[config.mk]
export PLATFORM = asap7
export DESIGN_NAME = decode_issue
export DESIGN_NICKNAME = d
export VERILOG_FILES = /design/src/rtl/decode_issue.sv
export SDC_FILE = /design/constraint.sdc
export NUM_CORES = 1
export LEC_CHECK = 0
export BUFFER_PORTS_ARGS = -buffer_cell BUFx2_ASAP7_75t_R
export CAP_MARGIN = 0
export CELL_PAD_IN_SITES_DETAIL_PLACEMENT = 1
export CELL_PAD_IN_SITES_GLOBAL_PLACEMENT = 2
export CORE_ASPECT_RATIO = 2
export CORE_MARGIN = 2.5
export CORE_UTILIZATION = 39
export CORNER = WC
export CTS_BUF_LIST = BUFx4_ASAP7_75t_R
export DETAILED_ROUTE_END_ITERATION = 8
export GPL_ROUTABILITY_DRIVEN = 1
export PLACE_DENSITY_LB_ADDON = 0.1
export SYNTH_ARGS = -nofsm -noshare
export SYNTH_HDL_FRONTEND = slang
export SYNTH_SLANG_ARGS = --single-unit
[constraint.sdc]
# times in ps, capacitances in fF
create_clock -name clk -period 2050 [get_ports clk]
set_input_delay 410 -clock clk [delete_from_list [all_inputs] [get_ports clk]]
set_output_delay 410 -clock clk [all_outputs]
set_load 5 [all_outputs]
[src/rtl/decode_issue.sv]
// decode_issue: RV32I-subset decode/issue stage with one registered output
// slot, valid/ready handshakes on both sides and a pending-write scoreboard.
// Ports:
//   clk, reset (sync, active-high)
//   in_valid/in_instr/in_ready          fetch side
//   out_valid/out_ready + out_* fields  execute side
//   wb_valid/wb_rd                      writeback clears scoreboard bits
//   flush                               drops the held bundle
// Option: DECODE_ISSUE_WB_BYPASS_EN lets a same-cycle writeback clear
// the hazard immediately.
module decode_issue (
    input  logic        clk,
    input  logic        reset,
    input  logic        in_valid,
    input  logic [31:0] in_instr,
    output logic        in_ready,
    output logic        out_valid,
    input  logic        out_ready,
    output logic [1:0]  out_aluop,
    output logic [9:0]  out_funct,
    output logic        out_alusrc,
    output logic [31:0] out_imm,
    output logic [4:0]  out_rs1,
    output logic [4:0]  out_rs2,
    output logic [4:0]  out_rd,
    output logic        out_regwrite,
    output logic        out_memread,
    output logic        out_memwrite,
    output logic        out_branch,
    output logic        out_illegal,
    input  logic        wb_valid,
    input  logic [4:0]  wb_rd,
    input  logic        flush
);

    localparam logic [6:0] OP_R   = 7'b0110011;
    localparam logic [6:0] OP_I   = 7'b0010011;
    localparam logic [6:0] OP_LW  = 7'b0000011;
    localparam logic [6:0] OP_SW  = 7'b0100011;
    localparam logic [6:0] OP_BEQ = 7'b1100011;

    logic [6:0]  opcode;
    logic [31:0] imm_i;
    logic [31:0] imm_s;
    logic [31:0] imm_b;

    logic [1:0]  d_aluop;
    logic [9:0]  d_funct;
    logic        d_alusrc;
    logic [31:0] d_imm;
    logic        d_regwrite;
    logic        d_memread;
    logic        d_memwrite;
    logic        d_branch;
    logic        d_illegal;
    logic        d_use_rs1;
    logic        d_use_rs2;
    logic [4:0]  d_rs1;
    logic [4:0]  d_rs2;
    logic [4:0]  d_rd;

    logic [31:0] pending;
    logic [31:0] pending_nxt;
    logic [31:0] busy;
    logic        held_wr;
    logic        hazard;
    logic        accept;
    logic        issue;

    assign opcode = in_instr[6:0];

    assign imm_i = {{20{in_instr[31]}}, in_instr[31:20]};
    assign imm_s = {{20{in_instr[31]}}, in_instr[31:25],
                    in_instr[11:7]};
    assign imm_b = {{19{in_instr[31]}}, in_instr[31], in_instr[7],
                    in_instr[30:25], in_instr[11:8], 1'b0};

    always_comb begin
        d_aluop    = 2'b00;
        d_funct    = 10'd0;
        d_alusrc   = 1'b0;
        d_imm      = 32'd0;
        d_regwrite = 1'b0;
        d_memread  = 1'b0;
        d_memwrite = 1'b0;
        d_branch   = 1'b0;
        d_illegal  = 1'b0;
        d_use_rs1  = 1'b0;
        d_use_rs2  = 1'b0;
        unique case (opcode)
            OP_R: begin
                d_aluop    = 2'b10;
                d_funct    = {in_instr[31:25], in_instr[14:12]};
                d_regwrite = 1'b1;
                d_use_rs1  = 1'b1;
                d_use_rs2  = 1'b1;
            end
            OP_I: begin
                d_aluop    = 2'b10;
                d_funct    = {7'd0, in_instr[14:12]};
                d_alusrc   = 1'b1;
                d_imm      = imm_i;
                d_regwrite = 1'b1;
                d_use_rs1  = 1'b1;
            end
            OP_LW: begin
                d_alusrc   = 1'b1;
                d_imm      = imm_i;
                d_memread  = 1'b1;
                d_regwrite = 1'b1;
                d_use_rs1  = 1'b1;
            end
            OP_SW: begin
                d_alusrc   = 1'b1;
                d_imm      = imm_s;
                d_memwrite = 1'b1;
                d_use_rs1  = 1'b1;
                d_use_rs2  = 1'b1;
            end
            OP_BEQ: begin
                d_aluop    = 2'b01;
                d_imm      = imm_b;
                d_branch   = 1'b1;
                d_use_rs1  = 1'b1;
                d_use_rs2  = 1'b1;
            end
            default: begin
                d_illegal  = 1'b1;
            end
        endcase
    end

    assign d_rs1 = in_instr[19:15];
    assign d_rs2 = in_instr[24:20];
    assign d_rd  = d_regwrite ? in_instr[11:7] : 5'd0;

`ifdef DECODE_ISSUE_WB_BYPASS_EN
    logic [31:0] wb_mask;
    assign wb_mask = wb_valid ? (32'd1 << wb_rd) : 32'd0;
    assign busy    = pending & ~wb_mask;
`else
    assign busy = pending;
`endif

    // The held bundle's rd is not yet in the scoreboard (it is set on
    // issue), so it is compared separately.
    assign held_wr = out_valid & out_regwrite;

    function automatic logic blocked(
        input logic [4:0]  r,
        input logic [31:0] b,
        input logic        hv,
        input logic [4:0]  hrd
    );
        return (r != 5'd0) && (b[r] || (hv && (r == hrd)));
    endfunction

    assign hazard =
        (d_use_rs1  & blocked(d_rs1, busy, held_wr, out_rd)) |
        (d_use_rs2  & blocked(d_rs2, busy, held_wr, out_rd)) |
        (d_regwrite & blocked(d_rd,  busy, held_wr, out_rd));

    assign in_ready = (~out_valid | out_ready) & ~hazard & ~flush;
    assign accept   = in_valid & in_ready;

    // A flushed bundle never reaches execute, so it must not mark rd.
    assign issue = out_valid & out_ready & out_regwrite & ~flush;

    always_comb begin
        pending_nxt = pending;
        if (wb_valid) begin
            pending_nxt[wb_rd] = 1'b0;
        end
        if (issue) begin
            pending_nxt[out_rd] = 1'b1;
        end
        pending_nxt[0] = 1'b0;
    end

    always_ff @(posedge clk) begin
        if (reset) begin
            pending      <= 32'd0;
            out_valid    <= 1'b0;
            out_aluop    <= 2'b00;
            out_funct    <= 10'd0;
            out_alusrc   <= 1'b0;
            out_imm      <= 32'd0;
            out_rs1      <= 5'd0;
            out_rs2      <= 5'd0;
            out_rd       <= 5'd0;
            out_regwrite <= 1'b0;
            out_memread  <= 1'b0;
            out_memwrite <= 1'b0;
            out_branch   <= 1'b0;
            out_illegal  <= 1'b0;
        end else begin
            pending <= pending_nxt;
            if (accept) begin
                out_valid    <= 1'b1;
                out_aluop    <= d_aluop;
                out_funct    <= d_funct;
                out_alusrc   <= d_alusrc;
                out_imm      <= d_imm;
                out_rs1      <= d_rs1;
                out_rs2      <= d_rs2;
                out_rd       <= d_rd;
                out_regwrite <= d_regwrite;
                out_memread  <= d_memread;
                out_memwrite <= d_memwrite;
                out_branch   <= d_branch;
                out_illegal  <= d_illegal;
            end else if (out_ready | flush) begin
                out_valid <= 1'b0;
            end
        end
    end

endmodule

# Word-level counts from Yosys, hierarchy flattened
# Cells that the tools add are included.
dict set report word_totals {
  ff_bits 98
  in_bits 43
}
dict set report op_classes {
  order_cmp 7
  eq_ne 8
  muxes 26
  bitwise_logic 20
  n_reduce_logical 21
}
# operator count
set op_table {}
lappend op_table {{$pmux 32 s3} 1}
lappend op_table {{$mux 32} 2}
lappend op_table {{$and 32x32->32} 1}
lappend op_table {{$not 32->32} 1}
lappend op_table {{$or 32x32->32} 1}
lappend op_table {{$lt 5x6->1 const B} 5}
lappend op_table {{$pmux 10 s2} 1}
lappend op_table {{$bmux 1 s5} 3}
lappend op_table {{$eq 5x5->1} 3}
lappend op_table {{$mux 1} 15}
lappend op_table {{$reduce_bool 5->1} 3}
lappend op_table {{$eq 7x6->1 const B} 2}
lappend op_table {{$and 1x1->1} 10}
lappend op_table {{$demux 1 s5} 2}
lappend op_table {{$ge 5x1->1 const B} 2}
lappend op_table {{$reduce_or 3->1} 3}
lappend op_table {{$logic_and 1x1->1} 8}
lappend op_table {{$eq 7x2->1 const B} 1}
lappend op_table {{$eq 7x5->1 const B} 1}
lappend op_table {{$eq 7x7->1 const B} 1}
lappend op_table {{$mux 5} 1}
lappend op_table {{$reduce_or 5->1} 1}
lappend op_table {{$or 1x1->1} 4}
lappend op_table {{$pmux 2 s2} 1}
lappend op_table {{other kinds (4)} 9}

# Longest topological paths before layout
dict set report logic_depth {
  ltp_word 15
  ltp_mapped 14
  depth_no_buf 9
}

# Worst setup path before layout
# No wires, ideal clock.
dict set report synth_path {
  path_type {input to output}
  startpoint {input port in_instr[4]}
  endpoint {output port in_ready}
  arrival_ps 929.8
  setup_slack_ps 710.2
  path_stages 11
  path_buffers 3
  cell_sequence {BUFx2 > INVx1 > NAND2x1 > AND3x1 > XNOR2x2 > OR5x1 > OA211x2 > AOI21x1 > BUFx3 > BUFx2 > NOR2x1}
}
dict set report synth_between {
  elab_chain_cells 13
}
# item line_no
set synth_rtl {}
lappend synth_rtl {{start: declaration} 15} ;# input logic [31:0] in_instr,
lappend synth_rtl {{$eq 7x6->1, or another cell as far along} 90} ;# unique case (opcode)
lappend synth_rtl {{$reduce_or 3->1 (no source line)} --}
lappend synth_rtl {{$mux 1} 90}
lappend synth_rtl {{$mux 5} 135} ;# assign d_rd = d_regwrite ? in_instr[11:7] : 5'd0;
lappend synth_rtl {{$bmux 1 s5 / $eq 5x5->1 (equally long branches)} 155} ;# return (r != 5'd0) && (b[r] || (hv && (r == hrd)));
lappend synth_rtl {{$mux 1 (implied by the code) / $logic_and 1x1->1 (equally long branches)} 155}
lappend synth_rtl {{$logic_or 1x1->1} 155}
lappend synth_rtl {{$logic_and 1x1->1} 155}
lappend synth_rtl {{$and 1x1->1} 161} ;# (d_regwrite & blocked(d_rd, busy, held_wr, out_rd));
lappend synth_rtl {{$or 1x1->1 *} 160} ;# (d_use_rs2 & blocked(d_rs2, busy, held_wr, out_rd)) |
lappend synth_rtl {{$not 1->1 *} 163} ;# assign in_ready = (~out_valid | out_ready) & ~hazard & ~flush;
lappend synth_rtl {{$and 1x1->1 * (2 in series)} 163}
lappend synth_rtl {{end: declaration} 16} ;# output logic in_ready,
# Every way passes the cells marked *; elsewhere a longest branch is shown, timed or not. The select of a mux whose other input is x is not followed.

# Worst setup path after layout
dict set report layout_path {
  startpoint {input port in_instr[6]}
  endpoint {output port in_ready}
}
# The elaborated chain is that of the path after synthesis.

==> metrics.csv <==
stage;metric;value;unit
run_status;status;complete, no violations;
placed_design;DP HPWL;2.13;mm
cells_and_area;Antenna diodes;0;
clock_tree;cts hold-fix bufs;0;
floorplanning;Placeable Area;197;um2
synthesis;Compound-Gate Fraction of Synth Area;0.301;
critical_path;crit path DAT;970;ps
critical_path;WS Path Type;in2out;
sta;f_max;0.725;GHz
critical_path;setup slack, reg-to-reg;1176;ps
cells_and_area;share of layout cells above drive strength 1;0.386;
clock_tree;CTS tree;done;
critical_path;Worst Reg-to-Reg Cells;11;
synthesis;Synthesized Nets;747;
floorplanning;die area;378;um2
clock_tree;Clock Sinks;77;
cells_and_area;Net count, final;786;
sta;final setup violation count;0;
cells_and_area;Layout area overhead;8.57;%
critical_path;Worst EP required;1640;ps
synthesis;gate count of the mapped netlist;704;
global_route;largest net degree at the start of global routing;52;
drt;post-route antenna net violation count;0;
clock_tree;postcts setup bufs;0;
critical_path;crit path to;in_ready;
critical_path;crit path max fanout;14;
drt;vias per inst;7.24;
global_route;first-pass GRT wire length;3.85;mm
sta;Tcrit/Tclk final;0.673;
critical_path;CP Launch Type;input pin;
cells_and_area;filler instances;1390;
drt;drt wl/cell;2.99;um
floorplanning;I/O pin count;110;
clock_tree;Clock Pin Slew Worst Setup and Hold Paths;35;ps
synthesis;sequential share of the synthesized area;0.284;
synthesis;XOR/XNOR Fraction of Synth Area;0.0203;
clock_tree;CTS H-Tree Depth;3;
worst_hold_path;Hold Crit Class;reg2reg;
placed_design;Placer Congestion;0.582;
power_and_ir_drop;VDD IR max;0.000333;V
sta;hold_ws;100;ps
floorplanning;Die Height;25.1;um
global_route;grt ovf;0;
synthesis;Post-Syn Area per Cell;0.112;um2
synthesis;yosys synthesis warning count;1;
sta;setup_tns;0;ps
synthesis;largest family of logic cells by synthesized area;compound AO/OA/AOI/OAI gates;
critical_path;Crit Reg-Reg Endpoint;out_valid;
sta;skew final;7.02;ps
floorplanning;Std-Cell Rows;73;
clock_tree;Worst-Skew Late Latency;99;ps
placed_design;Port Buf Inserts;109;
floorplanning;initial core utilization;0.401;
run;MaxCap Viol Count;0;
drt;DRT Wirelength;2.67;mm
global_route;vias in the first global route;6098;
synthesis;Yosys reg bits;77;
drt;Pre-Repair DR Iteration Count;4;
drt;Initial DRC Count;152;
sta;Final Hold Vio Count;0;
sta;Slew Viols, Final;0;
critical_path;CP Launch Point;in_instr[6];
synthesis;synth unique cells;33;
synthesis;post-synthesis cell area;79.0;um2
clock_tree;number of buffers created by CTS;9;
floorplanning;Die Width;15.1;um
synthesis;fraction of the mapped netlist area in simple logic gates;0.247;
critical_path;FF-to-FF Start;busy[6];
sta;fin crit period;1380;ps
global_route;GRT Overall Usage;0.0827;
synthesis;adder-cell share of the synthesized area;0;
sta;RSZ-0062 raised after global routing;false;
power_and_ir_drop;PwrDens;837;mW/mm2
worst_hold_path;count of cells along the worst hold path;2;
drt;via count;6467;
clock_tree;Resized cells post-CTS;0;
sta;worst-margin pin slew;272;ps
drt;residual DRC count;0;
critical_path;Crit. End Element;primary output;
sta;Slew HR;0.151;
clock_tree;CTS Root Cell;BUFx4;
clock_tree;CTS max path bufs;2;
power_and_ir_drop;static leakage;1120;nW
==> stage by stage <==
step	utilization	setup slack [ps]	instance area, um2	std cells	total power, W
after floorplan	-	710	79.0	704	0.0000495
after global placement	0.428	687	84.2	878	0.0000515
after detailed placement	0.428	678	84.2	878	0.0000516
after CTS	0.435	676	85.7	893	0.0000720
after global routing	0.435	656	85.7	893	0.0000737
final	0.435	670	85.7	893	0.0000718
==> power by group <==
part	switching (W)	total, W	internal, W
sequential	0.000000249	0.0000360	0.0000356
clock	0.0000128	0.0000217	0.00000883
combinational	0.00000803	0.0000141	0.00000515
total	0.0000211	0.0000718	0.0000496
==> per-layer routing <==
layer | wire length (um) | global-route usage
M7 | 0 | 0
M6 | 0 | 0
M5 | 107 | 0.0285
M4 | 211 | 0.0309
M3 | 1470 | 0.192
M2 | 881 | 0.145
==> Yosys cell counts <==
master	instances	area, um2
AOI22x1	6	0.875
AO32x1	4	0.467
BUFx6f	9	1.31
BUFx2	60	4.37
OA33x2	3	0.437
OA211x2	67	7.81
INVx2	1	0.0583
XNOR2x2	3	0.481
AOI21x1	4	0.467
OR5x1	13	1.52
AND2x2	13	1.14
NAND2x1	38	3.32
OR2x2	11	0.962
AO21x1	60	5.25
OR4x1	13	1.33
BUFx12f	1	0.262
BUFx3	15	1.31
OAI21x1	10	1.17
OR3x1	42	3.67
NOR2x2	1	0.146
DFFHQNx1	77	22.5
AND3x1	35	3.06
AO31x2	1	0.233
INVx1	99	4.33
AO22x1	1	0.131
OA21x2	52	5.31
NOR2x1	38	3.32
XOR2x2	7	1.12
OAI22x1	1	0.146
AOI211x1	4	0.700
AND4x1	10	1.02
AO221x1	4	0.583
AOI221x1	1	0.204
==> layout by cell type, fill, tap and decap left out <==
master	Yosys	final
AO21x1	60	60
INVx5	0	1
BUFx4	0	12
OR4x1	13	13
AO22x1	1	1
AOI221x1	1	1
OA21x2	52	52
INVx2	1	2
AND2x2	13	13
XNOR2x2	3	3
NOR2x2	1	1
AND3x1	35	35
XOR2x2	7	7
DFFHQNx1	77	77
AO221x1	4	4
AOI211x1	4	4
OAI22x1	1	1
INVx4	0	2
OR3x1	42	42
OR2x2	11	11
NAND2x1	38	38
BUFx3	15	1
AO31x2	1	1
AO32x1	4	4
AOI21x1	4	4
OR5x1	13	13
AND4x1	10	10
OAI21x1	10	10
INVx1	99	98
OA211x2	67	67
OA33x2	3	3
AOI22x1	6	6
BUFx2	60	112
NOR2x1	38	38
==> critical path: stages <==
cell and delay [ps]:
BUFx2 30, INVx1 23, AND4x1 109, AND3x1 83, XNOR2x2 65, OR5x1 71, OA211x2 57, AOI21x1 40
NOR2x1 32, BUFx2 47
==> logic make-up (layout without fill, tap and decap cells) <==
family | after synthesis | count (layout)
AOI/OAI and AO/OA | 218 | 218
xor gates and xnor gates | 10 | 10
buffers and inverters | 185 | 228
DFF | 77 | 77
and+or+nand+nor | 214 | 214
==> cell type report <==
class	count	area, um2	area share
inverter	100	4.40	0.0514
clock inverter	3	0.277	0.00323
clock buffer	12	1.22	0.0143
multi-input combinational	442	44.9	0.523
tap	146	4.26	0.0497
timing repair buffer	113	8.25	0.0962
sequential	77	22.5	0.262
==> worst min path at each step <==
stage                    start          to  slack [ps]
global placement    out_imm[9]  out_imm[9]         101
detailed placement  out_imm[1]  out_imm[1]         101
CTS                 out_imm[1]  out_imm[1]         101
floorplan           out_imm[1]  out_imm[1]          97
finish              out_imm[1]  out_imm[1]         100
global route        out_imm[3]  out_imm[3]         105
==> state kept, by name, indices dropped and copies added, names as in the netlist <==
register,cells
out_rs2,5
out_rs1,5
out_illegal,1
out_aluop,2
out_funct,10
out_alusrc,1
out_memwrite,1
out_imm,13
out_regwrite,1
out_memread,1
busy,31
out_valid,1
out_rd,5
(Power assumes the default switching activity.)
